[config.mk]
export PLATFORM = asap7
export DESIGN_NAME = uart_cfg_ctrl_flat
export DESIGN_NICKNAME = d
export VERILOG_FILES = /design/src/rtl/uart_pkg.sv /design/src/rtl/uart_cfg_ctrl_if.sv /design/src/rtl/cfg_sync.sv /design/src/rtl/uart_cfg_ctrl.sv /design/src/flat_wrapper.sv
export SDC_FILE = /design/constraint.sdc
export NUM_CORES = 1
export LEC_CHECK = 0
export ABC_AREA = 1
export CAP_MARGIN = 20
export CORE_MARGIN = 1.2
export CORE_UTILIZATION = 40
export CORNER = TC
export CTS_CLUSTER_SIZE = 8
export DETAILED_ROUTE_END_ITERATION = 7
export DONT_BUFFER_PORTS = 1
export PLACE_DENSITY_LB_ADDON = 0.08
export SKIP_LAST_GASP = 1
export SYNTH_ARGS = -nofsm -noshare
export SYNTH_HDL_FRONTEND = slang
export SYNTH_SLANG_ARGS = --single-unit
[constraint.sdc]
# times in ps, capacitances in fF
create_clock -name clk -period 310 [get_ports clk]
set_input_delay 62 -clock clk [delete_from_list [all_inputs] [get_ports clk]]
set_output_delay 62 -clock clk [all_outputs]
set_load 2 [all_outputs]
[src/rtl/uart_pkg.sv]
// rtl/uart_pkg.sv - shared types, reset defaults and baud divisor table for the UART config sequencer
package uart_pkg;

    localparam int BAUD_K_W = 19;

    typedef enum logic [1:0] {
        IDLE   = 2'd0,
        SETTLE = 2'd1,
        HOLD   = 2'd2,
        APPLY  = 2'd3
    } cfg_state_e;

    typedef struct packed {
        logic [3:0] baud;
        logic       eight;
        logic       pen;
        logic       ohel;
    } cfg_word_t;

    localparam logic [3:0]          RESET_BAUD_CODE = 4'd4;
    localparam logic                RESET_EIGHT     = 1'b1;
    localparam logic                RESET_PEN       = 1'b0;
    localparam logic                RESET_OHEL      = 1'b0;
    localparam logic [BAUD_K_W-1:0] RESET_BAUD_K    = 19'd10417;
    localparam cfg_word_t           RESET_WORD      = '{RESET_BAUD_CODE, RESET_EIGHT, RESET_PEN, RESET_OHEL};

    // 100 MHz divided by the selected bit rate, rounded; codes 11-15 all map to the fastest rate
    function automatic logic [BAUD_K_W-1:0] baud_k(input logic [3:0] code);
        case (code)
            4'd0:    return 19'd333333;
            4'd1:    return 19'd83333;
            4'd2:    return 19'd41667;
            4'd3:    return 19'd20833;
            4'd4:    return 19'd10417;
            4'd5:    return 19'd5208;
            4'd6:    return 19'd2604;
            4'd7:    return 19'd1736;
            4'd8:    return 19'd868;
            4'd9:    return 19'd434;
            4'd10:   return 19'd217;
            default: return 19'd109;
        endcase
    endfunction

endpackage

[src/rtl/uart_cfg_ctrl_if.sv]
// rtl/uart_cfg_ctrl_if.sv - switch, busy and committed-configuration signals of the UART config sequencer
interface uart_cfg_ctrl_if;
    import uart_pkg::*;

    logic [3:0]          baud_sw;
    logic                eight_sw;
    logic                pen_sw;
    logic                ohel_sw;
    logic                tx_busy;
    logic                rx_busy;
    logic                uart_hold;
    logic                cfg_load;
    logic [BAUD_K_W-1:0] cfg_baud_k;
    logic                cfg_eight;
    logic                cfg_pen;
    logic                cfg_ohel;

    modport master (
        output baud_sw, eight_sw, pen_sw, ohel_sw, tx_busy, rx_busy,
        input  uart_hold, cfg_load, cfg_baud_k, cfg_eight, cfg_pen, cfg_ohel
    );

    modport slave (
        input  baud_sw, eight_sw, pen_sw, ohel_sw, tx_busy, rx_busy,
        output uart_hold, cfg_load, cfg_baud_k, cfg_eight, cfg_pen, cfg_ohel
    );

endinterface

[src/rtl/cfg_sync.sv]
// rtl/cfg_sync.sv - parameterized-width two-flop synchronizer with asynchronous active-low reset
module cfg_sync #(
    parameter int WIDTH = 7
) (
    input  logic             clk,
    input  logic             reset,
    input  logic [WIDTH-1:0] d_i,
    output logic [WIDTH-1:0] q_o
);

    logic [WIDTH-1:0] meta_q;
    logic [WIDTH-1:0] sync_q;

    always_ff @(posedge clk or negedge reset) begin
        if (!reset) begin
            meta_q <= '0;
            sync_q <= '0;
        end else begin
            meta_q <= d_i;
            sync_q <= meta_q;
        end
    end

    assign q_o = sync_q;

endmodule

[src/rtl/uart_cfg_ctrl.sv]
// rtl/uart_cfg_ctrl.sv - debounced UART configuration commit sequencer; UART_CFG_DEBOUNCE_EN builds the settle counter
module uart_cfg_ctrl
    import uart_pkg::*;
#(
    parameter int DEBOUNCE_CYCLES = 1_000_000
) (
    input  logic           clk,
    input  logic           reset,
    uart_cfg_ctrl_if.slave cfg_if
);

    if (DEBOUNCE_CYCLES < 2) begin : g_bad_debounce
        $error("DEBOUNCE_CYCLES must be at least 2");
    end

    cfg_word_t           raw_w;
    cfg_word_t           sync_w;
    cfg_word_t           snap_q;
    cfg_word_t           commit_q;
    cfg_state_e          state_q;
    logic [BAUD_K_W-1:0] baud_k_q;
    logic                load_q;
    logic                hold_q;
    logic [1:0]          vld_q;
    logic                settle_done;

    assign raw_w = '{cfg_if.baud_sw, cfg_if.eight_sw, cfg_if.pen_sw, cfg_if.ohel_sw};

    cfg_sync #(.WIDTH(7)) u_sync (
        .clk   (clk),
        .reset (reset),
        .d_i   (raw_w),
        .q_o   (sync_w)
    );

`ifdef UART_CFG_DEBOUNCE_EN
    localparam int CNT_W = $clog2(DEBOUNCE_CYCLES);
    logic [CNT_W-1:0] cnt_q;
    assign settle_done = (cnt_q == CNT_W'(DEBOUNCE_CYCLES - 1));
`else
    assign settle_done = 1'b1;
`endif

    // vld_q blocks the IDLE compare until the synchronizer has flushed its reset zeros
    always_ff @(posedge clk or negedge reset) begin
        if (!reset) begin
            state_q  <= IDLE;
            snap_q   <= RESET_WORD;
            commit_q <= RESET_WORD;
            baud_k_q <= RESET_BAUD_K;
            load_q   <= 1'b0;
            hold_q   <= 1'b0;
            vld_q    <= 2'b00;
`ifdef UART_CFG_DEBOUNCE_EN
            cnt_q    <= '0;
`endif
        end else begin
            vld_q  <= {vld_q[0], 1'b1};
            load_q <= 1'b0;
            case (state_q)
                IDLE: begin
                    if (vld_q[1] && (sync_w != commit_q)) begin
                        snap_q  <= sync_w;
                        state_q <= SETTLE;
`ifdef UART_CFG_DEBOUNCE_EN
                        cnt_q   <= '0;
`endif
                    end
                end
                SETTLE: begin
                    if (sync_w != snap_q) begin
                        snap_q <= sync_w;
`ifdef UART_CFG_DEBOUNCE_EN
                        cnt_q  <= '0;
`endif
                    end else if (settle_done) begin
                        // a value that settled back onto the committed word is a rejected glitch
                        if (snap_q == commit_q) begin
                            state_q <= IDLE;
                            hold_q  <= 1'b0;
                        end else begin
                            state_q <= HOLD;
                            hold_q  <= 1'b1;
                        end
                    end else begin
`ifdef UART_CFG_DEBOUNCE_EN
                        cnt_q <= cnt_q + 1'b1;
`endif
                    end
                end
                HOLD: begin
                    if (sync_w != snap_q) begin
                        snap_q  <= sync_w;
                        state_q <= SETTLE;
`ifdef UART_CFG_DEBOUNCE_EN
                        cnt_q   <= '0;
`endif
                    end else if (!cfg_if.tx_busy && !cfg_if.rx_busy) begin
                        state_q  <= APPLY;
                        commit_q <= snap_q;
                        baud_k_q <= baud_k(snap_q.baud);
                        load_q   <= 1'b1;
                    end
                end
                APPLY: begin
                    state_q <= IDLE;
                    hold_q  <= 1'b0;
                end
                default: state_q <= IDLE;
            endcase
        end
    end

    assign cfg_if.uart_hold  = hold_q;
    assign cfg_if.cfg_load   = load_q;
    assign cfg_if.cfg_baud_k = baud_k_q;
    assign cfg_if.cfg_eight  = commit_q.eight;
    assign cfg_if.cfg_pen    = commit_q.pen;
    assign cfg_if.cfg_ohel   = commit_q.ohel;

endmodule

[src/flat_wrapper.sv]
// flat-port wrapper written by rule: the top's interface ports become plain ports
module uart_cfg_ctrl_flat import uart_pkg::*;
#(
    parameter int DEBOUNCE_CYCLES = 1_000_000
)
  (clk, reset, cfg_if_baud_sw, cfg_if_eight_sw, cfg_if_pen_sw, cfg_if_ohel_sw, cfg_if_tx_busy, cfg_if_rx_busy, cfg_if_uart_hold, cfg_if_cfg_load, cfg_if_cfg_baud_k, cfg_if_cfg_eight, cfg_if_cfg_pen, cfg_if_cfg_ohel);
  uart_cfg_ctrl_if cfg_if_i ();
  input  logic clk;
  input  logic reset;
  input wire logic [$bits(cfg_if_i.baud_sw)-1:0] cfg_if_baud_sw;
  input wire logic [$bits(cfg_if_i.eight_sw)-1:0] cfg_if_eight_sw;
  input wire logic [$bits(cfg_if_i.pen_sw)-1:0] cfg_if_pen_sw;
  input wire logic [$bits(cfg_if_i.ohel_sw)-1:0] cfg_if_ohel_sw;
  input wire logic [$bits(cfg_if_i.tx_busy)-1:0] cfg_if_tx_busy;
  input wire logic [$bits(cfg_if_i.rx_busy)-1:0] cfg_if_rx_busy;
  output wire logic [$bits(cfg_if_i.uart_hold)-1:0] cfg_if_uart_hold;
  output wire logic [$bits(cfg_if_i.cfg_load)-1:0] cfg_if_cfg_load;
  output wire logic [$bits(cfg_if_i.cfg_baud_k)-1:0] cfg_if_cfg_baud_k;
  output wire logic [$bits(cfg_if_i.cfg_eight)-1:0] cfg_if_cfg_eight;
  output wire logic [$bits(cfg_if_i.cfg_pen)-1:0] cfg_if_cfg_pen;
  output wire logic [$bits(cfg_if_i.cfg_ohel)-1:0] cfg_if_cfg_ohel;
  assign cfg_if_i.baud_sw = cfg_if_baud_sw;
  assign cfg_if_i.eight_sw = cfg_if_eight_sw;
  assign cfg_if_i.pen_sw = cfg_if_pen_sw;
  assign cfg_if_i.ohel_sw = cfg_if_ohel_sw;
  assign cfg_if_i.tx_busy = cfg_if_tx_busy;
  assign cfg_if_i.rx_busy = cfg_if_rx_busy;
  assign cfg_if_uart_hold = cfg_if_i.uart_hold;
  assign cfg_if_cfg_load = cfg_if_i.cfg_load;
  assign cfg_if_cfg_baud_k = cfg_if_i.cfg_baud_k;
  assign cfg_if_cfg_eight = cfg_if_i.cfg_eight;
  assign cfg_if_cfg_pen = cfg_if_i.cfg_pen;
  assign cfg_if_cfg_ohel = cfg_if_i.cfg_ohel;
  uart_cfg_ctrl #(.DEBOUNCE_CYCLES(DEBOUNCE_CYCLES)) u_core (.clk(clk), .reset(reset), .cfg_if(cfg_if_i));
endmodule
Word-level counts from Yosys, hierarchy flattened
Memories as Yosys holds them, arrays and structs flattened. A register that Yosys moved wholly into a read port is not among the register bits.
Index checks and enable logic that the tools add are counted.
W data, S select, Z words.
- $add $sub $neg: 0
- multipliers: 0
- divide/modulo/power cells: 0
- order comparisons: 0
- eq/ne operators: 10
- shift-type cells: 0
- mux-type cells: 15
- bitwise operators: 1
- reductions and logical operators: 13
- operators by type and width (cell ; count):
    $mux W7 ; 2
    $ne A7 B7 Y1 ; 2
    $pmux W7 S2 ; 1
    $mux W2 ; 5
    $reduce_and A3 Y1 ; 3
    $pmux W2 S4 ; 1
    $eq A7 B7 Y1 ; 1
    $mux W1 ; 5
    $eq A2 B2 Y1 const B ; 2
    $ne A2 B1 Y1 const B ; 2
    $reduce_bool A2 Y1 ; 2
    $logic_not A1 Y1 ; 3
    $ne A3 B1 Y1 const B ; 1
    $eq A2 B1 Y1 const B ; 1
    $logic_and A1 B1 Y1 ; 2
    $logic_not A2 Y1 ; 1
    $ne A2 B2 Y1 const B ; 1
    $pmux W1 S2 ; 1
    $reduce_and A2 Y1 ; 1
    $reduce_or A2 Y1 ; 1
    $not A1 Y1 ; 1
- bits in registers: 53
- bits in latches: 0
- bits in writable memories: 0
- memory bits (read-only): 288
- word-level logic and storage cells: 55
- memories kept: 1
- memories (name ; words ; width ; read ports ; clocked after memory_dff ; write ports ; RTL line ; text):
    (no name shown) ; 16 ; 18 ; 1 ; 1 ; 0 ; uart_pkg.sv:29 ; case (code)

Longest topological paths before layout
Gate-level depths: netlist of the first run.
- word-level depth: 5
- mapped depth: 11
- gate-level depth less buffers: 8

Modules after synthesis
Synthesis of the first run repeated with hierarchy kept, for this count alone.
- cell total of the unflattened synthesis: 309
- area, all modules: 45.840 µm²
- by module, submodules not included (module ; instances ; cells each ; area each (µm²) ; sequential area each (µm²)):
    uart_cfg_ctrl ; 1 ; 280 ; 39.468 ; 14.405
    cfg_sync ; 1 ; 29 ; 6.371 ; 5.307

Worst setup path before layout of the first run
OpenSTA, ideal clock, no wires.
- path kind: register to register
- from: register u_core.u_sync.sync_q[6], in the netlist u_core.u_sync.q_o[6]
- to: register u_core.commit_q[4] (netlist name)
- setup time: 28.4 ps
- data arrival time: 261.5 ps
- slack: 20.0 ps
- stages on the path, launching flop included: 10
- path buffers: 2
- cells stage by stage: DFFASRHQNx1 XOR2x2 NOR2x1 NAND2x1 NOR2x2 NAND2x2 NOR2x2 BUFx12f BUFx12f OAI21x1
- word-level cells in the longest chain between the ends: 3
- RTL lines (what ; RTL line ; text):
    from (decl) ; cfg_sync.sv:12 ; logic [WIDTH-1:0] sync_q;
    from (signal assigned) ; cfg_sync.sv:20 ; sync_q <= meta_q;
    $ne A7 B7 Y1 ; uart_cfg_ctrl.sv:92 ; if (sync_w != snap_q) begin
    $not A1 Y1 (no source line) ; n/a ;
    $reduce_and A3 Y1 (no source line) ; n/a ;
    to (signal assigned) ; uart_cfg_ctrl.sv:100 ; commit_q <= snap_q;
    to (decl) ; uart_cfg_ctrl.sv:19 ; cfg_word_t commit_q;
Every way passes these cells.
A chain may end at the register's enable or synchronous reset.

Worst setup path in the final report of the first run
- from: register u_core.u_sync.sync_q[1], in the netlist u_core.u_sync.q_o[1]
- to: register u_core.commit_q[6] (netlist name)
Same word-level chain as after synthesis.

==> results of run 1 <==
## cells in the final DEF, fill, tap and decap left out, types with 2 or more instances in the layout
| master | instances |
|---|---|
| AND3x1 | 8 |
| INVx1 | 46 |
| OAI21x1 | 27 |
| TIEHIx1 | 53 |
| NAND2x2 | 5 |
| XNOR2x2 | 18 |
| NAND2x1 | 42 |
| AND2x2 | 4 |
| BUFx6f | 3 |
| DFFASRHQNx1 | 52 |
| BUFx2 | 22 |
| OA21x2 | 4 |
| NOR2x2 | 2 |
| OR3x1 | 7 |
| BUFx3 | 16 |
| NOR2x1 | 23 |
| XOR2x2 | 10 |
| AO21x1 | 12 |
| XOR2x1 | 3 |
| NAND3x1 | 2 |
| AOI21x1 | 7 |
## per-layer routing
metal	routed length [microns]	global-route usage, %	up-vias
M1	-	-	975
M2	275	11.85	1381
M3	358	11.32	76
M4	36	1.862	19
M5	18	1.494	0
M6	0	0	0
M7	0	0	-
## stage by stage
stage / std cells / power [uW] / util (%)
after floorplan: 341 / 570.8 / -
after global placement: 418 / 617.0 / 46.06
after detailed placement: 418 / 617.2 / 46.06
after CTS: 441 / 716.1 / 47.80
after global routing: 444 / 741.9 / 48.05
final: 444 / 710.9 / 48.05
## registers in the layout (all words and copies together), names as in the netlist
| signal | count |
|---|---|
| u_core.cfg_if.cfg_baud_k | 18 |
| u_core.snap_q | 7 |
| u_core.u_sync.meta_q | 7 |
| u_core.u_sync.q_o | 7 |
| u_core.commit_q | 4 |
| u_core.state_q | 2 |
| u_core.vld_q | 2 |
| u_core.cfg_if.cfg_eight | 1 |
| u_core.cfg_if.cfg_load | 1 |
| u_core.cfg_if.cfg_ohel | 1 |
| u_core.cfg_if.cfg_pen | 1 |
| u_core.cfg_if.uart_hold | 1 |
## area by class of cell
type                    instances  area (sq um)  share of cell area [%]
clock buffers                   8        0.6853                   1.391
inverters                      46         2.012                   4.085
multi-input cells             176         19.39                   39.37
flip-flops and latches         52         19.71                   40.02
well taps                      74         2.158                   4.381
tie cells                      54         2.362                   4.796
repair buffers                 34         2.931                   5.950
## power by group
| group | total [uW] | internal [uW] | switching [uW] |
|---|---|---|---|
| registers | 224 | 202 | 22.2 |
| clock network | 94.2 | 33.6 | 60.6 |
| logic | 392 | 168 | 224 |
| total | 711 | 404 | 307 |
## worst max-delay path: stages, from the launching register on
cell and delay [ps]:
DFFASRHQNx1 77, XOR2x2 45, NOR2x1 14, NAND2x1 17, NOR2x2 20, NAND2x2 21, NOR2x2 28, BUFx3 38
OAI21x1 15
## worst paths after layout
kind,startpoint,end,slack [ps],cells after the start
max,u_core.u_sync.q_o[1],u_core.commit_q[6],12,8
min in group asynchronous,reset,u_core.cfg_if.cfg_baud_k[14],47,1
min reg2reg,u_core.u_sync.meta_q[2],u_core.u_sync.q_o[2],41,1
min,cfg_if_pen_sw,u_core.u_sync.meta_q[1],11,2
max reg2reg,u_core.u_sync.q_o[1],u_core.commit_q[6],12,8
max in group asynchronous,reset,u_core.snap_q[5],158,1
## cell families after synthesis
logic type / after synthesis / share of synthesized area (%)
flops: 52 / 46.00
compound gates: 50 / 12.66
other cells: 2 / 0.2042
buf+inv: 59 / 8.540
xor+xnor: 31 / 11.70
simple gates: 95 / 20.89
## timing repair
action / CTS / global route
setup buffers: 0 / 3
endpoints found under the setup margin: 0 / 6
hold buffers: 15 / 0
hold endpoints to repair: 59 / 0
==> flow_metrics.py, run 1 <==
metrics = {
    "route": {
        "wl_per_cell_microns": 1.552,
        "wirelength_microns": 689,
        "drtIter0Drc": 50,
        "dr.pass1.iters": 3,
        "ant_nets": 0,
        "drc": 0,
        "avgViaCountPerCell": 5.520,
        "vias": 2451,
    },
    "worst_hold_path": {
        "hold_class": "in2reg",
    },
    "setup_path": {
        "worstSetupStartpointType": "register",
        "cp_max_fo": 8,
        "cp.arrival_ps": 337,
        "endpoint_kind": "register",
        "setup.worst_path.class": "reg2reg",
        "cp.required_ps": 348,
    },
    "sta": {
        "period_needed_ps": 298.3,
        "tightest_slew_ps": 247.7,
        "slew_headroom_pct": 22.60,
        "rsz0062_at_grt": "false",
        "slew_viol_final": 0,
        "setup_tns_ps": 0,
        "clock_skew_ps": 6.278,
        "finalHoldViolCount": 0,
        "finalCritPeriodShare_pct": 96.23,
        "whs_ps": 11.11,
        "final-setup-viol-count": 0,
        "fmax_mhz": 3352,
        "layout_setup_ws_ps": 11.69,
    },
    "final_layout": {
        "design_area_sq_um": 49.25,
        "syn_to_final_growth_pct": 14.94,
        "drive_gt1_share_pct": 22.97,
        "nNetsFinal": 380,
        "nFillCells": 532,
        "diodes": 0,
    },
    "synth": {
        "yosysWarnings": 1,
        "ys_seq_area_share_pct": 46.00,
        "syn_inst": 289,
        "synth_top_area_share_pct": 46.00,
        "yosys_register_bits": 52,
        "netlist_area_sq_um": 42.85,
        "yosysMostFrequentCell": "DFFASRHQNx1",
        "avgSynthCellArea_sq_um": 0.1483,
        "synthTopCellsByArea": "DFFASRHQNx1, NAND2x1, OAI21x1, XNOR2x2, INVx1",
        "ys_async_sr_fraction_pct": 100.0,
        "synthDistinctLibCells": 25,
        "synth_common_cells": "DFFASRHQNx1, INVx1, NAND2x1",
        "synth_top_flop_cell": "DFFASRHQNx1",
        "synth_top_area_cell": "DFFASRHQNx1",
    },
    "pwr": {
        "p_leak_uw": 0.03138,
        "cellPowerDensity_nw_per_um2": 14430,
        "irDropWorstVdd_v": 0.003881,
    },
    "clocking": {
        "clk_latency_ps": 59,
        "cts_tree": "done",
        "ctsHtreeMaxLevel": 2,
        "numCtsBuffers": 5,
        "cts_buffer_depth": 2,
        "clkSinkCount": 52,
        "cts_resized": 0,
        "clockRootBuffer": "BUFx2",
        "path_clk_slew_ps": 46,
    },
    "place": {
        "place_congestion": 0.5507,
        "post-dp-hpwl_microns": 526.4,
        "io_buffers": 0,
        "place_ws_ps": 12.35,
        "placed_cell_area_sq_um": 47.21,
    },
    "grt": {
        "grt_usage_pct": 5.437,
        "grt_pass1_vias": 2357,
        "grt_first_pass_wirelength_microns": 1139,
        "grt_max_degree": 53,
        "grt_overflow": 0,
    },
    "die": {
        "rows": 37,
        "dieArea_sq_um": 162.6,
        "core_area_sq_um": 102.5,
        "dieHeight_microns": 12.75,
        "die_w_microns": 12.75,
        "initial_utilization_pct": 41.81,
        "ioPinCount": 35,
    },
    "status": {
        "status": "complete, no violations",
    },
    "run": {
        "max_cap_violations": 0,
    },
}
Note: power is estimated with default switching activity, not from simulation.
==> run 2: changes to the inputs <==
--- a/config.mk
+++ b/config.mk
@@ -13,6 +13,7 @@
 export CTS_CLUSTER_SIZE = 8
 export DETAILED_ROUTE_END_ITERATION = 7
 export DONT_BUFFER_PORTS = 1
+export GPL_TIMING_DRIVEN = 0
 export PLACE_DENSITY_LB_ADDON = 0.08
 export SKIP_LAST_GASP = 1
 export SYNTH_ARGS = -nofsm -noshare
==> flow_metrics.py, run 2 (synthesized netlist as in run 1, its figures left out) <==
metrics = {
    "route": {
        "wl_m2_microns": 290,
        "top_layer_used": "M5",
        "wl_m3_microns": 348,
        "dr.pass1.iters": 2,
        "wl_per_cell_microns": 1.554,
        "drc": 0,
        "vias": 2481,
        "m4WireLength_microns": 37,
        "avgViaCountPerCell": 5.538,
        "ant_nets": 0,
        "wirelength_microns": 696,
        "drtIter0Drc": 17,
    },
    "sta": {
        "finalHoldViolCount": 0,
        "slew_headroom_pct": 24.20,
        "period_needed_ps": 299.3,
        "tightest_slew_ps": 242.6,
        "fmax_mhz": 3341,
        "whs_ps": 12.77,
        "finalCritPeriodShare_pct": 96.55,
        "final-setup-viol-count": 0,
        "slew_viol_final": 0,
        "clock_skew_ps": 5.716,
        "rsz0062_at_grt": "true",
    },
    "place": {
        "io_buffers": 0,
        "placedCellCount": 415,
        "place_congestion": 0.5318,
        "post-dp-hpwl_microns": 522.9,
    },
    "grt": {
        "grt_pass1_vias": 2354,
        "grt_usage_pct": 5.419,
        "grt_overflow": 0,
        "grt_max_degree": 53,
        "grt_first_pass_wirelength_microns": 1131,
    },
    "clocking": {
        "clk_latency_ps": 58,
        "cts_tree": "done",
        "clkSinkCount": 52,
        "numCtsBuffers": 5,
        "clockRootBuffer": "BUFx2",
        "cts_buffer_depth": 2,
        "path_clk_slew_ps": 43,
        "ctsHtreeMaxLevel": 2,
    },
    "setup_path": {
        "r2r_cells": 9,
        "startpoint": "u_core.snap_q[1]",
        "cp.required_ps": 347,
        "r2r_end": "u_core.commit_q[3]",
        "worstSetupStartpointType": "register",
        "r2r_setup_slack_ps": 11,
        "cp_max_fo": 10,
        "crit_path_end": "u_core.commit_q[3]",
        "endpoint_kind": "register",
        "cp.arrival_ps": 337,
        "setup.worst_path.class": "reg2reg",
        "timing.rr.start": "u_core.snap_q[1]",
    },
    "worst_hold_path": {
        "hold_class": "in2reg",
    },
    "final_layout": {
        "fin_cells": 448,
        "register_area_sq_um": 19.71,
        "mostFrequentLayoutCell": "TIEHIx1",
        "diodes": 0,
        "largest_register_ff_count": 18,
        "nFillCells": 570,
        "drive_gt1_share_pct": 23.80,
        "layout_common_cells": "TIEHIx1, DFFASRHQNx1, INVx1",
        "multi_input_area_sq_um": 19.39,
        "syn_to_final_growth_pct": 16.60,
        "nNetsFinal": 384,
    },
    "die": {
        "ioPinCount": 35,
        "initial_utilization_pct": 41.81,
        "rows": 37,
        "die_w_microns": 12.75,
        "dieArea_sq_um": 162.6,
        "core_area_sq_um": 102.5,
        "dieHeight_microns": 12.75,
    },
    "run": {
        "max_cap_violations": 0,
    },
    "pwr": {
        "cellPowerDensity_nw_per_um2": 14090,
        "p_leak_uw": 0.03329,
        "irDropWorstVdd_v": 0.004195,
    },
    "status": {
        "status": "complete, no violations",
    },
}
-- run 2: changes by cell type in the layout (fill, tap and decap cells not counted) --
| cell | before | now |
|---|---|---|
| BUFx3 | 16 | 13 |
| BUFx6f | 3 | 1 |
| BUFx2 | 22 | 27 |
| BUFx12f | 0 | 3 |
| BUFx4f | 0 | 1 |
-- run 2: per-layer routing --
layer | vias up | track usage [%]
M1 | 984 | -
M2 | 1407 | 12.11
M3 | 72 | 11.02
M4 | 18 | 1.741
M5 | 0 | 1.618
M6 | 0 | 0
M7 | - | 0
-- run 2: worst min path at each step --
| stage | start | to | slack (ps) | cells past startpoint |
|---|---|---|---|---|
| after global placement | reset | u_core.cfg_if.cfg_baud_k[5] | 39 | 0 |
| after detailed placement | reset | u_core.cfg_if.cfg_baud_k[5] | 40 | 0 |
| final | cfg_if_pen_sw | u_core.u_sync.meta_q[1] | 13 | 2 |
| after global routing | cfg_if_eight_sw | u_core.u_sync.meta_q[2] | 6 | 2 |
| after CTS | cfg_if_pen_sw | u_core.u_sync.meta_q[1] | 9 | 2 |
| after floorplan | reset | u_core.cfg_if.cfg_baud_k[0] | 35 | 0 |
-- run 2: final cells by class --
| cell class | instances | area share [%] |
|---|---|---|
| sequential | 52 | 39.45 |
| clock buffer | 8 | 1.371 |
| tap | 74 | 4.319 |
| tie | 54 | 4.727 |
| buffer | 13 | 3.356 |
| timing repair buffer | 25 | 3.939 |
| multi-input combinational | 176 | 38.81 |
| inverter | 46 | 4.027 |
-- run 2: worst max-delay path: stages, from the launching register on --
cell and delay, ps:
DFFASRHQNx1 78, XOR2x2 44, NOR2x1 14, NAND2x1 17
NOR2x2 20, NAND2x2 19, NOR2x2 16, BUFx12f 27
BUFx12f 24, OAI21x1 13
-- run 2: metrics by stage --
stage	instance area (sq um)	TNS, ps	util (%)	setup WS [ps]	power, uW
global placement	47.28	0	46.13	2.308	604.7
finish	49.97	0	48.75	10.69	703.9
detailed placement	47.28	0	46.13	1.622	606.4
global route	49.97	-2.117	48.75	-1.385	734.9
floorplan	45.13	0	-	20.03	570.8
CTS	49.41	0	48.21	0.8497	705.6
-- run 2: power by group --
part           leakage (uW)  internal, uW  total [uW]  switching [uW]
clock              0.000716          33.6        92.9            59.3
combinational        0.0229           164         383             219
sequential          0.00963           202         228            25.5
-- run 2: timing repair --
item                       in CTS  in global routing
hold buffers                   15                  0
resized for setup               0                  1
gates cloned                    0                  0
setup buffers                   4                  6
hold endpoints to repair       59                  0
setup endpoints to repair       4                 16
pin swaps                       0                  1
==> run 3: changes to the inputs <==
--- a/config.mk
+++ b/config.mk
@@ -14,7 +14,7 @@
 export DETAILED_ROUTE_END_ITERATION = 7
 export DONT_BUFFER_PORTS = 1
 export GPL_TIMING_DRIVEN = 0
-export PLACE_DENSITY_LB_ADDON = 0.08
+export MAX_ROUTING_LAYER = M5
 export SKIP_LAST_GASP = 1
 export SYNTH_ARGS = -nofsm -noshare
 export SYNTH_HDL_FRONTEND = slang
==> flow_metrics.py, run 3 (synthesized netlist as in run 1, its figures left out) <==
metrics = {
    "setup_path": {
        "cp_slowest_cell": "DFFASRHQNx1",
        "worst-path-buf-inv": 2,
        "cp_top_family": "simple AND/OR/NAND/NOR gates",
        "endpoint_kind": "register",
        "slowest_delay_ps": 78,
        "crit_chain": "XOR2x2 -> NOR2x1 -> NAND2x1 -> NOR2x2 -> NAND2x2 -> NOR2x2 -> BUFx12f -> BUFx12f -> OAI21x1",
        "cp.required_ps": 349,
        "cp_max_fo": 10,
        "setup.worst_path.class": "reg2reg",
        "worstSetupStartpointType": "register",
        "cp.arrival_ps": 340,
        "r2r_setup_slack_ps": 9,
    },
    "clocking": {
        "cts_tree": "done",
        "clockRootBuffer": "BUFx2",
        "clk_latency_ps": 59,
        "clkSinkCount": 52,
        "cts_buffer_depth": 2,
        "ctsHtreeMaxLevel": 2,
        "numCtsBuffers": 5,
        "path_clk_slew_ps": 46,
    },
    "sta": {
        "tightest_slew_ps": 247.8,
        "rsz0062_at_grt": "true",
        "clock_skew_ps": 6.952,
        "slew_headroom_pct": 22.56,
        "final-setup-viol-count": 0,
        "slew_viol_final": 0,
        "fmax_mhz": 3323,
        "finalCritPeriodShare_pct": 97.08,
        "period_needed_ps": 300.9,
        "finalHoldViolCount": 0,
        "setup_tns_ps": 0,
    },
    "grt": {
        "grt_first_pass_wirelength_microns": 1167,
        "grt_pass1_vias": 2421,
        "grt_usage_pct": 7.158,
        "grt_overflow": 0,
        "grt_max_degree": 53,
    },
    "route": {
        "ant_nets": 0,
        "drtIter0Drc": 52,
        "avgViaCountPerCell": 5.522,
        "m4WireLength_microns": 32,
        "dr.pass1.iters": 4,
        "wirelength_microns": 706,
        "wl_m3_microns": 356,
        "wl_m2_microns": 296,
        "wl_per_cell_microns": 1.548,
        "drc": 0,
        "vias": 2518,
    },
    "pwr": {
        "cellPowerDensity_nw_per_um2": 14510,
        "p_leak_uw": 0.03420,
        "power_uw": 735.7,
        "irDropWorstVdd_v": 0.004648,
    },
    "die": {
        "core_area_sq_um": 102.5,
        "ioPinCount": 35,
        "initial_utilization_pct": 41.81,
        "die_w_microns": 12.75,
        "dieArea_sq_um": 162.6,
        "dieHeight_microns": 12.75,
        "rows": 37,
    },
    "status": {
        "status": "complete, no violations",
    },
    "place": {
        "place_congestion": 0.5720,
        "placed_cell_area_sq_um": 47.28,
        "io_buffers": 0,
        "post-dp-hpwl_microns": 517,
        "placedCellCount": 415,
    },
    "worst_hold_path": {
        "hold_class": "in2reg",
    },
    "final_layout": {
        "syn_to_final_growth_pct": 18.30,
        "nFillCells": 570,
        "layout_common_cells": "TIEHIx1, DFFASRHQNx1, INVx1",
        "mostFrequentLayoutCell": "TIEHIx1",
        "design_area_sq_um": 50.69,
        "diodes": 0,
        "nNetsFinal": 392,
        "drive_gt1_share_pct": 25.39,
        "post-route-util_pct": 49.46,
        "largest_register_ff_count": 18,
        "fin_cells": 456,
    },
    "run": {
        "max_cap_violations": 0,
    },
}
-- run 3: area by class of cell --
| cell class | instances | area [sq um] | area share, % |
|---|---|---|---|
| sequential | 52 | 19.71 | 38.88 |
| clock inverter | 1 | 0.07290 | 0.1438 |
| inverter | 46 | 2.012 | 3.969 |
| buffer | 13 | 1.677 | 3.307 |
| multi-input combinational | 176 | 19.39 | 38.25 |
| timing repair buffer | 33 | 2.668 | 5.263 |
| tap | 74 | 2.158 | 4.257 |
| tie | 54 | 2.362 | 4.659 |
| clock buffer | 7 | 0.6415 | 1.265 |
-- run 3: final timing paths --
kind	start	end	cells past startpoint
min in group asynchronous	reset	u_core.u_sync.q_o[3]	1
worst max register to register	u_core.snap_q[1]	u_core.commit_q[5]	9
worst max-delay path	u_core.snap_q[1]	u_core.commit_q[5]	9
worst min-delay path	cfg_if_baud_sw[1]	u_core.u_sync.meta_q[4]	2
worst min register to register	u_core.vld_q[0]	u_core.vld_q[1]	1
max in group asynchronous	reset	u_core.cfg_if.cfg_baud_k[11]	1
-- run 3: what timing repair did --
item,CTS,global route
cloned,0,0
setup buffers,7,11
gates resized for setup,0,1
hold buffers,15,0
endpoints found under the hold margin,59,0
pin swaps,0,2
setup endpoints to repair,12,19
-- run 3: power by group --
part / switching, uW / internal [uW] / total (uW) / leakage (uW)
clock network: 62.0 / 34.5 / 96.5 / 0.000793
registers: 24.4 / 202 / 227 / 0.00963
logic: 226 / 187 / 413 / 0.0238
-- run 3: metrics by stage --
stage	worst slack [ps]	hold slack, ps
floorplan	20.03	35.33
global placement	0.2897	42.61
detailed placement	-2.415	42.50
CTS	1.800	8.720
global route	-0.8394	5.778
finish	9.051	11.14
-- run 3: worst reg2reg max path: cells and delay by family, from the launching register on --
kind	cells	stage delay (ps)
and+or+nand+nor	5	87
DFF	1	78
buffers and inverters	2	55
xor gates and xnor gates	1	45
AOI/OAI and AO/OA	1	17
-- run 3: metal layers --
layer	up-vias	part of all wire, %	global-route usage (%)
M2	1434	42	12.05
M7	-	0	-
M3	64	50	11.41
M4	21	4.5	1.741
M5	0	3.0	1.593
M1	999	-	-
M6	0	0	-
